File: config.mk
export PLATFORM = asap7
export DESIGN_NAME = gf_inverse_seq_flat
export DESIGN_NICKNAME = d
export VERILOG_FILES = /design/src/rtl/gf_inverse_seq_if.sv /design/src/rtl/gf_inverse_seq.sv /design/src/flat_wrapper.sv
export SDC_FILE = /design/constraint.sdc
export NUM_CORES = 1
export LEC_CHECK = 0
export ABC_CLOCK_PERIOD_IN_PS = 560
export BUFFER_PORTS_ARGS = -buffer_cell BUFx4_ASAP7_75t_R
export CORE_MARGIN = 1.5
export CORE_UTILIZATION = 56
export CORNER = WC
export CTS_CLUSTER_SIZE = 40
export DETAILED_ROUTE_END_ITERATION = 10
export GPL_TIMING_DRIVEN = 0
export PLACE_DENSITY = 0.8
export SETUP_SLACK_MARGIN = 15.0
export SYNTH_ARGS = -nofsm -noshare
export SYNTH_HDL_FRONTEND = slang
export SYNTH_SLANG_ARGS = --single-unit
File: constraint.sdc
# times in ps, capacitances in fF
create_clock -name clk -period 560 [get_ports clk]
set_clock_uncertainty 10 [all_clocks]
set_input_delay 84 -clock clk [delete_from_list [all_inputs] [get_ports clk]]
set_output_delay 84 -clock clk [all_outputs]
set_load 3 [all_outputs]
File: src/rtl/gf_inverse_seq_if.sv
// ---------------------------------------------------------------------------
// gf_inverse_seq_if
//   Handshake bundle between a divisor source, the sequential GF(2^SIZE)
//   inverter and the downstream multiplier.
//
//   Signals:
//     in_valid / in_ready / in_b           divisor request channel
//     out_valid / out_ready                result channel
//     out_inv / out_zero                   inverse and divide-by-zero flag
//     in_a / out_a                         dividend passthrough, present only
//                                          when GF_INV_OPERAND_EN is defined
//
//   Modports:
//     master : divisor source / result consumer side
//     slave  : inverter side
// ---------------------------------------------------------------------------
interface gf_inverse_seq_if #(
    parameter int SIZE = 8
);
    logic            in_valid;
    logic            in_ready;
    logic [SIZE-1:0] in_b;
    logic            out_valid;
    logic            out_ready;
    logic [SIZE-1:0] out_inv;
    logic            out_zero;
`ifdef GF_INV_OPERAND_EN
    logic [SIZE-1:0] in_a;
    logic [SIZE-1:0] out_a;

    modport master (
        output in_valid, in_b, in_a, out_ready,
        input  in_ready, out_valid, out_inv, out_zero, out_a
    );
    modport slave (
        input  in_valid, in_b, in_a, out_ready,
        output in_ready, out_valid, out_inv, out_zero, out_a
    );
`else
    modport master (
        output in_valid, in_b, out_ready,
        input  in_ready, out_valid, out_inv, out_zero
    );
    modport slave (
        input  in_valid, in_b, out_ready,
        output in_ready, out_valid, out_inv, out_zero
    );
`endif
endinterface

File: src/rtl/gf_inverse_seq.sv
// ---------------------------------------------------------------------------
// gf_inverse_seq
//   Sequential multiplicative inverter over GF(2^SIZE) modulo POLY.
//   b^-1 = b^(2^SIZE-2) = b^2 * b^4 * ... * b^(2^(SIZE-1)); one squaring and
//   one multiply per CALC cycle, SIZE-1 CALC cycles per operation.
//   b == 0 falls out of the math as 0 and is additionally flagged on out_zero.
//
//   Ports:
//     clk   in   rising-edge clock
//     rst   in   asynchronous, active-high reset
//     bus   gf_inverse_seq_if.slave
//             in_valid/in_ready/in_b     divisor accept (in_ready only in IDLE)
//             out_valid/out_ready        result handshake (held in DONE)
//             out_inv/out_zero           inverse and divide-by-zero flag
//             in_a/out_a                 dividend carried alongside the
//                                        result (GF_INV_OPERAND_EN only)
//
//   Configuration macro: GF_INV_OPERAND_EN
//
//   state | meaning
//   ------+------------------------------------------------------------
//   IDLE  | waiting for a divisor, in_ready high
//   CALC  | iterating sq <= sq^2, acc <= acc * sq^2 for SIZE-1 cycles
//   DONE  | result presented, waiting for out_ready
// ---------------------------------------------------------------------------
module gf_inverse_seq #(
    parameter int              SIZE = 8,
    parameter logic [SIZE:0]   POLY = 9'b100011011
) (
    input  logic            clk,
    input  logic            rst,
    gf_inverse_seq_if.slave bus
);
    localparam int CNT_W = $clog2(SIZE);

    typedef enum logic [1:0] {
        S_IDLE = 2'd0,
        S_CALC = 2'd1,
        S_DONE = 2'd2
    } state_t;

    // Carry-less product into a 2*SIZE word, then fold the upper bits back
    // with POLY from the top bit downwards.
    function automatic logic [SIZE-1:0] gf_mul(input logic [SIZE-1:0] x,
                                               input logic [SIZE-1:0] y);
        logic [2*SIZE-1:0] p;
        p = '0;
        for (int i = 0; i < SIZE; i++) begin
            if (y[i]) p = p ^ ({{SIZE{1'b0}}, x} << i);
        end
        for (int i = 2*SIZE-2; i >= SIZE; i--) begin
            if (p[i]) p = p ^ ({{(SIZE-1){1'b0}}, POLY} << (i - SIZE));
        end
        return p[SIZE-1:0];
    endfunction

    state_t            state_q;
    logic              in_ready_q;
    logic              out_valid_q;
    logic [SIZE-1:0]   out_inv_q;
    logic              out_zero_q;
    logic [SIZE-1:0]   sq_q;
    logic [SIZE-1:0]   acc_q;
    logic [CNT_W-1:0]  cnt_q;
    logic              zero_q;
    logic [SIZE-1:0]   sq_d;
    logic [SIZE-1:0]   acc_d;
`ifdef GF_INV_OPERAND_EN
    logic [SIZE-1:0]   a_q;
`endif

    assign sq_d  = gf_mul(sq_q, sq_q);
    assign acc_d = gf_mul(acc_q, sq_d);

    always_ff @(posedge clk or posedge rst) begin
        if (rst) begin
            state_q     <= S_IDLE;
            in_ready_q  <= 1'b1;
            out_valid_q <= 1'b0;
            out_inv_q   <= '0;
            out_zero_q  <= 1'b0;
            sq_q        <= '0;
            acc_q       <= '0;
            cnt_q       <= '0;
            zero_q      <= 1'b0;
`ifdef GF_INV_OPERAND_EN
            a_q         <= '0;
`endif
        end else begin
            case (state_q)
                S_IDLE: begin
                    if (bus.in_valid && in_ready_q) begin
                        sq_q       <= bus.in_b;
                        acc_q      <= {{(SIZE-1){1'b0}}, 1'b1};
                        cnt_q      <= '0;
                        zero_q     <= (bus.in_b == '0);
`ifdef GF_INV_OPERAND_EN
                        a_q        <= bus.in_a;
`endif
                        in_ready_q <= 1'b0;
                        state_q    <= S_CALC;
                    end
                end
                S_CALC: begin
                    sq_q  <= sq_d;
                    acc_q <= acc_d;
                    cnt_q <= cnt_q + 1'b1;
                    // Last iteration: publish the freshly computed product
                    // directly so out_valid rises together with the result.
                    if (cnt_q == CNT_W'(SIZE - 2)) begin
                        out_inv_q   <= acc_d;
                        out_zero_q  <= zero_q;
                        out_valid_q <= 1'b1;
                        state_q     <= S_DONE;
                    end
                end
                S_DONE: begin
                    if (bus.out_ready) begin
                        out_valid_q <= 1'b0;
                        in_ready_q  <= 1'b1;
                        state_q     <= S_IDLE;
                    end
                end
                default: begin
                    out_valid_q <= 1'b0;
                    in_ready_q  <= 1'b1;
                    state_q     <= S_IDLE;
                end
            endcase
        end
    end

    assign bus.in_ready  = in_ready_q;
    assign bus.out_valid = out_valid_q;
    assign bus.out_inv   = out_inv_q;
    assign bus.out_zero  = out_zero_q;
`ifdef GF_INV_OPERAND_EN
    assign bus.out_a     = a_q;
`endif

endmodule
File: src/flat_wrapper.sv
// flat-port wrapper written by rule: the top's interface ports become plain ports
module gf_inverse_seq_flat 
#(
    parameter int              SIZE = 8,
    parameter logic [SIZE:0]   POLY = 9'b100011011
)
  (clk, rst, bus_in_valid, bus_in_b, bus_out_ready, bus_in_ready, bus_out_valid, bus_out_inv, bus_out_zero);
  gf_inverse_seq_if #(.SIZE(SIZE)) bus_i ();
  input  logic clk;
  input  logic rst;
  input wire logic [$bits(bus_i.in_valid)-1:0] bus_in_valid;
  input wire logic [$bits(bus_i.in_b)-1:0] bus_in_b;
  input wire logic [$bits(bus_i.out_ready)-1:0] bus_out_ready;
  output wire logic [$bits(bus_i.in_ready)-1:0] bus_in_ready;
  output wire logic [$bits(bus_i.out_valid)-1:0] bus_out_valid;
  output wire logic [$bits(bus_i.out_inv)-1:0] bus_out_inv;
  output wire logic [$bits(bus_i.out_zero)-1:0] bus_out_zero;
  assign bus_i.in_valid = bus_in_valid;
  assign bus_i.in_b = bus_in_b;
  assign bus_i.out_ready = bus_out_ready;
  assign bus_in_ready = bus_i.in_ready;
  assign bus_out_valid = bus_i.out_valid;
  assign bus_out_inv = bus_i.out_inv;
  assign bus_out_zero = bus_i.out_zero;
  gf_inverse_seq #(.SIZE(SIZE), .POLY(POLY)) u_core (.clk(clk), .rst(rst), .bus(bus_i));
endmodule
==> results of run 1 <==
[layout by cell type (no fill, tap or decap), drive strengths merged]
cell,netlist,routed
AND3,4,4
AO221,7,7
AO222,6,6
OR5,1,1
OA22,1,1
OR4,2,2
AND2,8,8
OAI22,2,2
XOR2,6,6
AO21,15,15
DFFASRHQN,33,33
OA211,6,6
INV,41,42
OR3,10,10
XNOR2,72,72
BUF,20,74
TIEHI,1,33
AO22,2,2
AO211,1,1
OR2,13,13
OA21,20,20
AO32,9,9
NOR2,32,32
OAI21,7,7
NAND2,14,14
[area by class of cell]
type	count	area, sq um
inverter	41	1.85
sequential	33	12.5
timing repair buffer	51	4.94
tap	64	1.87
buffer	16	1.24
clock buffer	7	0.744
multi-input combinational	238	29.3
clock inverter	1	0.102
fill	409	23.5
tie	33	1.44
[final timing paths]
check                                                     to  slack (ps)
min in group clk               u_core.state_q[1]$_DFFE_PP0P_          24
min                        u_core.bus.out_inv[7]$_DFFE_PP0P_           6
max in group asynchronous         u_core.sq_q[0]$_DFFE_PP0P_         408
max                        u_core.bus.out_inv[4]$_DFFE_PP0P_         -66
max reg2reg                u_core.bus.out_inv[4]$_DFFE_PP0P_         -66
min reg2reg                 u_core.bus.out_valid$_DFFE_PP0P_          73
[synthesized netlist by cell type, types with 4 or more instances]
cell type    number
AND2x2            8
AO21x1           15
OAI21x1           7
INVx1            41
OR2x2            13
AO32x1            9
BUFx2            17
OA211x2           6
NAND2x1          14
AO221x1           7
NOR2x1           31
AO222x2           6
AND3x1            4
OA21x2           20
DFFASRHQNx1      33
OR3x1            10
XNOR2x1          22
XOR2x2            6
XNOR2x2          50
[kinds of logic after synthesis]
family,synth area share (%)
AND/OR/NAND/NOR,16.5
XOR/XNOR,28.4
AO/OA/AOI/OAI,19.8
buffers and inverters,7.43
flip-flops,27.7
other,0.0969
[flip-flops by register name, indices dropped and copies added, names as in the netlist]
name                  cells
u_core.bus.out_zero       1
u_core.bus.out_valid      1
u_core.sq_q               8
u_core.state_q            2
u_core.bus.out_inv        8
u_core.bus.in_ready       1
u_core.cnt_q              3
u_core.zero_q             1
u_core.acc_q              8
[routing by layer]
layer | part of all wire [%] | global-route usage, %
M7 | 0 | 0
M4 | 12 | 1.86
M5 | 1.5 | 1.36
M6 | 0 | 0
M2 | 34 | 17.2
M3 | 53 | 16.9
[repair_timing]
action,CTS,global route
endpoints found under the hold margin,0,0
setup buffers,26,1
resized for setup,12,1
endpoints found under the setup margin,16,16
pin swaps,43,26
[metrics by stage]
step	area, sq um	utilization, %	setup TNS [ps]
after detailed placement	51.0	65.9	-964
final	54.0	69.7	-803
after global routing	54.0	69.7	-963
after CTS	53.9	69.6	-762
after global placement	50.7	65.4	-917
after floorplan	46.5	-	-382
[worst max-delay path, delay by kind of cell (launching register included)]
family	cells	cell delay, ps
AO/OA/AOI/OAI	1	29
flip-flops	1	119
buffers and inverters	3	112
XOR/XNOR	6	293
AND/OR/NAND/NOR	1	36
==> flow_metrics.env, run 1 <==
export IMPL_status="complete, but fails checks"
export IMPL_violations="negative setup slack"
export IMPL_timing_final_max_slew_violations=0
export IMPL_die_w_um=12.0
export IMPL_drt_total_wl_um=916
export IMPL_cts_buffers=5
export IMPL_die_area_sq_um=143
export IMPL_holdBufCountCts=0
export IMPL_globalRouteOverflowTotal=0
export IMPL_drtIter0Drc=111
export IMPL_worstPathRequired_ps=605
export IMPL_core_area_sq_um=77.4
export IMPL_yosysUniqueCellTypes=29
export IMPL_fin_ws_ps=-66.2
export IMPL_viasPerCell=6.67
export IMPL_end_kind="flop"
export IMPL_crit_chain="BUFx3, XNOR2x1, XNOR2x2, BUFx3, OR2x2, XNOR2x2, XNOR2x2, XNOR2x2, XNOR2x1, BUFx3, OA21x2"
export IMPL_areaGrowthSynthToFinish_pct=19.6
export IMPL_synth_seq_cells=33
export IMPL_n_antenna_cell=0
export IMPL_tritoncts="done"
export IMPL_max_slew_worst_pin_slew_ps=146
export IMPL_io_pins=23
export IMPL_synthFlopType="DFFASRHQNx1"
export IMPL_min_path_type="in -> async"
export IMPL_reg2reg_from="u_core.sq_q[5]$_DFFE_PP0P_"
export IMPL_worstPathArrival_ps=671
export IMPL_drcViolationCount=0
export IMPL_syn_area_per_cell_sq_um=0.136
export IMPL_grt_util_all_layers_pct=7.76
export IMPL_fin_hold_ws_ps=5.54
export IMPL_ant_nets=0
export IMPL_clk_pin_slew_ps=56
export IMPL_dp_hpwl_um=699
export IMPL_slowest_delay_ps=119
export IMPL_drive_gt1_share_pct=45.5
export IMPL_maxCapViolCount=0
export IMPL_stdcell_count=484
export IMPL_synthesis_area_sq_um=45.1
export IMPL_h_tree_depth=2
export IMPL_rows=32
export IMPL_worstSetupStartpoint="u_core.sq_q[5]$_DFFE_PP0P_"
export IMPL_fin_crit_sh_pct=112
export IMPL_async_flop_share_pct=100
export IMPL_grt_pass1_wl_um=1480
export IMPL_cp_max_fo=4
export IMPL_via_count=3229
export IMPL_gp_congestion=0.559
export IMPL_cp_slowest_cell="DFFASRHQNx1"
export IMPL_synth_area_leaders="DFFASRHQNx1 28%, XNOR2x2 18%, XNOR2x1 8.5%"
export IMPL_slew_limit_headroom_pct=54.5
export IMPL_synthCells=333
export IMPL_drt_pass1_iter_count=3
export IMPL_post_place_ws_ps=-110
export IMPL_rr_worst_depth=11
export IMPL_finalHoldViolCount=0
export IMPL_clockBufferDepth=2
export IMPL_root_buffer="BUFx2"
export IMPL_fmax_mhz=1600
export IMPL_setup_viol=16
export IMPL_yosysWarnings=1
export IMPL_route_m3_wl_um=484
export IMPL_rsz0062_at_grt="yes"
export IMPL_cp_start_kind="flop"
export IMPL_grt_pass1_vias=3041
export IMPL_num_nets_final=431
export IMPL_grt_max_degree=15
export IMPL_cts_sinks=33
export IMPL_m4_length_um=107
export IMPL_synth_top_area_share_pct=27.7
export IMPL_yosysTopAreaCell="DFFASRHQNx1"
export IMPL_start_util_pct=58.3
export IMPL_min_period_ps=626
export IMPL_seq_area_frac_synth_pct=27.7
export IMPL_place_inst=453
export IMPL_numPortBuffers=22
export IMPL_insertion_delay_ps=81
export IMPL_m2Wirelength_um=309
export IMPL_wl_per_cell_um=1.89
export IMPL_die_height_um=12.0
export IMPL_cp_common_cell="XNOR2x2"
export IMPL_critPathKind="reg -> reg"
Power of run 1 is left out: the tool's default activity adds up to more than one toggle a clock period on the data nets, which glitch-free logic cannot reach.
==> inputs of run 2 (changes only) <==
--- a/config.mk
+++ b/config.mk
@@ -5,15 +5,16 @@
 export SDC_FILE = /design/constraint.sdc
 export NUM_CORES = 1
 export LEC_CHECK = 0
-export ABC_CLOCK_PERIOD_IN_PS = 560
+export ABC_CLOCK_PERIOD_IN_PS = 670
 export BUFFER_PORTS_ARGS = -buffer_cell BUFx4_ASAP7_75t_R
 export CORE_MARGIN = 1.5
-export CORE_UTILIZATION = 56
+export CORE_UTILIZATION = 60
 export CORNER = WC
 export CTS_CLUSTER_SIZE = 40
 export DETAILED_ROUTE_END_ITERATION = 10
 export GPL_TIMING_DRIVEN = 0
-export PLACE_DENSITY = 0.8
+export MAX_ROUTING_LAYER = M5
+export PLACE_DENSITY = 0.82
 export SETUP_SLACK_MARGIN = 15.0
 export SYNTH_ARGS = -nofsm -noshare
 export SYNTH_HDL_FRONTEND = slang
==> constraint.sdc (replaced) <==
# times in ps, capacitances in fF
create_clock -name clk -period 670 [get_ports clk]
set_clock_uncertainty 10 [all_clocks]
set_input_delay 100.5 -clock clk [delete_from_list [all_inputs] [get_ports clk]]
set_output_delay 100.5 -clock clk [all_outputs]
set_load 1 [all_outputs]
==> run 2 against run 1 <==
The run now ends clean. Fmax down 2.2%. Count of clock-buffer cells in the layout down 1. Global-route usage up 2.8 points. Utilization up 3.2 points. Worst hold slack better by 25 ps. Final cell count down 2.3%. Routed wire length down 2.4%. Sequential cell count unchanged. First-iteration DRC count down 40%. Critical path type unchanged. Critical endpoint is now u_core.acc_q[4]$_DFFE_PP0P_.
==> flow_metrics.env, run 2 (synthesis results as in run 1) <==
export IMPL_drt_pass1_iter_count=4
export IMPL_root_buffer="BUFx2"
export IMPL_cp_common_cell="XNOR2x1"
export IMPL_drtIter0Drc=67
export IMPL_setup_viol=0
export IMPL_worstPathArrival_ps=679
export IMPL_place_inst=450
export IMPL_slowest_delay_ps=116
export IMPL_clk_pin_slew_ps=55
export IMPL_tritoncts="done"
export IMPL_min_path_type="in -> async"
export IMPL_h_tree_depth=2
export IMPL_core_area_sq_um=72.3
export IMPL_drive_gt1_share_pct=43.6
export IMPL_drcViolationCount=0
export IMPL_status="finished clean"
export IMPL_critPathKind="reg -> reg"
export IMPL_grt_util_all_layers_pct=10.6
export IMPL_stdcell_count=473
export IMPL_rsz0062_at_grt="no"
export IMPL_worstPathRequired_ps=709
export IMPL_cts_buffers=5
export IMPL_r2r_end="u_core.acc_q[4]$_DFFE_PP0P_"
export IMPL_worstSetupStartpoint="u_core.sq_q[5]$_DFFE_PP0P_"
export IMPL_rr_worst_depth=12
export IMPL_die_area_sq_um=136
export IMPL_globalRouteOverflowTotal=0
export IMPL_viasPerCell=6.72
export IMPL_clockBufferDepth=2
export IMPL_gp_congestion=0.579
export IMPL_via_count=3177
export IMPL_die_height_um=11.7
export IMPL_end_kind="flop"
export IMPL_finalHoldViolCount=0
export IMPL_cp_slowest_cell="DFFASRHQNx1"
export IMPL_grt_pass1_wl_um=1430
export IMPL_numPortBuffers=22
export IMPL_crit_chain="BUFx3, XNOR2x1, BUFx2, NOR2x1, XNOR2x1, XNOR2x2, XNOR2x1, XNOR2x1, XNOR2x1, XNOR2x1, AO32x1, BUFx3"
export IMPL_insertion_delay_ps=80
export IMPL_slew_limit_headroom_pct=51.7
export IMPL_busiest_layer="M2"
export IMPL_max_slew_worst_pin_slew_ps=154
export IMPL_grt_max_degree=22
export IMPL_ff2ff_setup_slack_ps=30
export IMPL_grt_pass1_vias=2898
export IMPL_cp_start_kind="flop"
export IMPL_m3_usage_pct=17.3
export IMPL_io_pins=23
export IMPL_start_util_pct=62.4
export IMPL_ant_nets=0
export IMPL_num_nets_final=423
export IMPL_cp_max_fo=4
export IMPL_timing_final_max_slew_violations=0
export IMPL_cts_repair_resized=0
export IMPL_drt_total_wl_um=894
export IMPL_dp_hpwl_um=686
export IMPL_fin_crit_sh_pct=95.5
export IMPL_die_w_um=11.7
export IMPL_maxCapViolCount=0
export IMPL_fmax_mhz=1560
export IMPL_grtUsagem2_pct=18.5
export IMPL_mostFrequentLayoutCells="50 x XNOR2x2, 40 x INVx1, 34 x BUFx2"
export IMPL_cts_sinks=33
export IMPL_areaGrowthSynthToFinish_pct=16.8
export IMPL_min_period_ps=640
export IMPL_gr_usage_m4_pct=1.79
export IMPL_n_antenna_cell=0
export IMPL_rows=31
export IMPL_final_common_cell="XNOR2x2"
export IMPL_wl_per_cell_um=1.89
export IMPL_reg2reg_from="u_core.sq_q[5]$_DFFE_PP0P_"
-- run 2: metal layers --
layer  vias up  routed length [um]
M7           -                   0
M6           0                   0
M5           0                  19
M4          25                  95
M3         221                 474
M2        1744                 304
M1        1187                   -
-- run 2: worst max-delay path, delay by kind of cell (launching register included) --
kind	cells	cell delay, ps
buffers and inverters	3	111
AOI/OAI and AO/OA	1	46
and+or+nand+nor	1	20
DFF	1	116
xor gates and xnor gates	7	309
-- run 2: timing repair --
item,4_1_cts,5_1_grt
hold endpoints to repair,0,0
setup buffers,12,4
hold buffers,0,0
pin swaps,4,4
endpoints found under the setup margin,2,1
-- run 2: how the worst max path moves through the flow --
stage                                       end  slack [ps]  depth (start not counted)
floorplan           u_core.acc_q[4]$_DFFE_PP0P_          55                         11
global placement    u_core.acc_q[4]$_DFFE_PP0P_        -0.6                         10
detailed placement  u_core.acc_q[4]$_DFFE_PP0P_           1                         10
CTS                 u_core.acc_q[4]$_DFFE_PP0P_          21                         11
global route        u_core.acc_q[4]$_DFFE_PP0P_          14                         12
finish              u_core.acc_q[4]$_DFFE_PP0P_          30                         12
-- run 2: area by class of cell --
cell class              count  area [sq um]
clock buffers               6         0.569
repair buffers             39          3.73
tie cells                  33          1.44
flip-flops and latches     33          12.5
fillers                   369          19.6
inverters                  41          1.81
plain buffers              20          1.56
multi-input cells         238          29.2
well taps                  62          1.81
clock inverters             1        0.0729
-- run 2: through the flow --
step	setup WS, ps	instance area [sq um]	TNS [ps]	util [%]	hold WS [ps]
after floorplan	55.4	46.5	0	-	69.8
after global placement	-0.644	50.6	-0.644	69.9	72.5
after detailed placement	1.29	50.9	0	70.3	73.2
after CTS	21.1	52.4	0	72.5	32.9
after global routing	14.5	52.7	0	72.9	29.8
final	30.1	52.7	0	72.9	30.7
Power of run 2 is left out for the same reason.
==> inputs of run 3 (changes only) <==
--- a/config.mk
+++ b/config.mk
@@ -13,7 +13,6 @@
 export CTS_CLUSTER_SIZE = 40
 export DETAILED_ROUTE_END_ITERATION = 10
 export GPL_TIMING_DRIVEN = 0
-export MAX_ROUTING_LAYER = M5
 export PLACE_DENSITY = 0.82
 export SETUP_SLACK_MARGIN = 15.0
 export SYNTH_ARGS = -nofsm -noshare
==> run 3 against run 2 <==
Sequential share of layout area unchanged. Die area unchanged. Final cell count stayed put. Sequential cell count did not move. Count of clock-buffer cells in the layout did not move. Utilization unchanged. Critical path type unchanged. Largest cell class unchanged. Highest routed layer unchanged.
==> flow_metrics.env, run 3 (synthesis results as in run 1) <==
export IMPL_mostFrequentLayoutCells="50 x XNOR2x2, 40 x INVx1, 34 x BUFx2"
export IMPL_fin_area_sq_um=52.7
export IMPL_via_count=3141
export IMPL_end_kind="flop"
export IMPL_numPortBuffers=22
export IMPL_insertion_delay_ps=80
export IMPL_tritoncts="done"
export IMPL_drive_gt1_share_pct=43.6
export IMPL_grt_max_degree=22
export IMPL_die_area_sq_um=136
export IMPL_clockBufferDepth=2
export IMPL_rows=31
export IMPL_io_pins=23
export IMPL_grt_pass1_vias=2897
export IMPL_die_w_um=11.7
export IMPL_fin_crit_sh_pct=95.7
export IMPL_dp_hpwl_um=686
export IMPL_fmax_mhz=1560
export IMPL_root_buffer="BUFx2"
export IMPL_finalHoldViolCount=0
export IMPL_ff2ff_setup_slack_ps=29
export IMPL_maxCapViolCount=0
export IMPL_fin_hold_ws_ps=32.2
export IMPL_drt_total_wl_um=886
export IMPL_rr_worst_depth=12
export IMPL_areaGrowthSynthToFinish_pct=16.8
export IMPL_clk_pin_slew_ps=54
export IMPL_drt_pass1_iter_count=3
export IMPL_final_util_pct=72.9
export IMPL_fin_ws_ps=29.0
export IMPL_cts_sinks=33
export IMPL_final_common_cell="XNOR2x2"
export IMPL_num_nets_final=423
export IMPL_slew_limit_headroom_pct=52.7
export IMPL_h_tree_depth=2
export IMPL_worstPathArrival_ps=679
export IMPL_drcViolationCount=0
export IMPL_timing_final_max_slew_violations=0
export IMPL_globalRouteOverflowTotal=0
export IMPL_n_antenna_cell=0
export IMPL_rsz0062_at_grt="no"
export IMPL_fillers=369
export IMPL_cp_start_kind="flop"
export IMPL_ant_nets=0
export IMPL_grt_pass1_wl_um=1430
export IMPL_core_area_sq_um=72.3
export IMPL_status="finished clean"
export IMPL_cts_buffers=5
export IMPL_critPathKind="reg -> reg"
export IMPL_reg2reg_from="u_core.sq_q[5]$_DFFE_PP0P_"
export IMPL_wl_per_cell_um=1.87
export IMPL_gp_congestion=0.547
export IMPL_grt_util_all_layers_pct=8.14
export IMPL_post_place_ws_ps=1.37
export IMPL_r2r_end="u_core.acc_q[4]$_DFFE_PP0P_"
export IMPL_start_util_pct=62.4
export IMPL_max_slew_worst_pin_slew_ps=151
export IMPL_min_period_ps=641
export IMPL_cp_max_fo=4
export IMPL_drtIter0Drc=74
export IMPL_min_path_type="in -> async"
export IMPL_placed_area_sq_um=50.9
export IMPL_setup_viol=0
export IMPL_viasPerCell=6.64
export IMPL_die_height_um=11.7
export IMPL_worstPathRequired_ps=708
## run 3: through the flow
stage | std cells | TNS (ps)
after global routing | 473 | 0
after detailed placement | 450 | 0
after floorplan | 365 | 0
after global placement | 449 | -0.567
final | 473 | 0
after CTS | 469 | 0
## run 3: worst max-delay path: stages (launching register included)
cell and delay [ps]:
DFFASRHQNx1 116, BUFx3 43, XNOR2x1 40, BUFx2 39, NOR2x1 21, XNOR2x1 38, XNOR2x2 66, XNOR2x1 28
XNOR2x1 42, XNOR2x1 49, XNOR2x1 46, AO32x1 46, BUFx3 29
## run 3: worst max-delay path by stage
stage | to | start | slack [ps] | cells after the start
global route | u_core.acc_q[4]$_DFFE_PP0P_ | u_core.sq_q[5]$_DFFE_PP0P_ | 15 | 12
CTS | u_core.acc_q[4]$_DFFE_PP0P_ | u_core.sq_q[5]$_DFFE_PP0P_ | 21 | 11
global placement | u_core.acc_q[4]$_DFFE_PP0P_ | u_core.sq_q[5]$_DFFE_PP0P_ | -0.6 | 10
floorplan | u_core.acc_q[4]$_DFFE_PP0P_ | u_core.sq_q[6]$_DFFE_PP0P_ | 55 | 11
detailed placement | u_core.acc_q[4]$_DFFE_PP0P_ | u_core.sq_q[5]$_DFFE_PP0P_ | 1 | 10
finish | u_core.acc_q[4]$_DFFE_PP0P_ | u_core.sq_q[5]$_DFFE_PP0P_ | 29 | 12
## run 3: layout make-up
cell class | count | area, sq um | area share [%]
Inverter | 41 | 1.81 | 3.43
Clock buffer | 6 | 0.569 | 1.08
Sequential cell | 33 | 12.5 | 23.7
Clock inverter | 1 | 0.0729 | 0.138
Timing Repair Buffer | 39 | 3.73 | 7.08
Tap cell | 62 | 1.81 | 3.43
Buffer | 20 | 1.56 | 2.96
Tie cell | 33 | 1.44 | 2.74
Multi-Input combinational cell | 238 | 29.2 | 55.4
## run 3: what timing repair did
item | 4_1_cts | 5_1_grt
endpoints found under the setup margin | 2 | 1
gates cloned | 0 | 0
setup buffers | 12 | 4
pin swaps | 4 | 4
gates resized for setup | 0 | 0
hold buffers | 0 | 0
endpoints found under the hold margin | 0 | 0
## run 3: per-layer routing
metal	global-route usage (%)	routed length, um	share of wire (%)	vias up
M7	0	0	0	-
M6	0	0	0	0
M5	1.15	11	1.2	0
M4	2.12	100	11	19
M3	17.6	478	54	249
M2	18.2	295	33	1689
M1	-	-	-	1184
Power of run 3 is left out for the same reason.
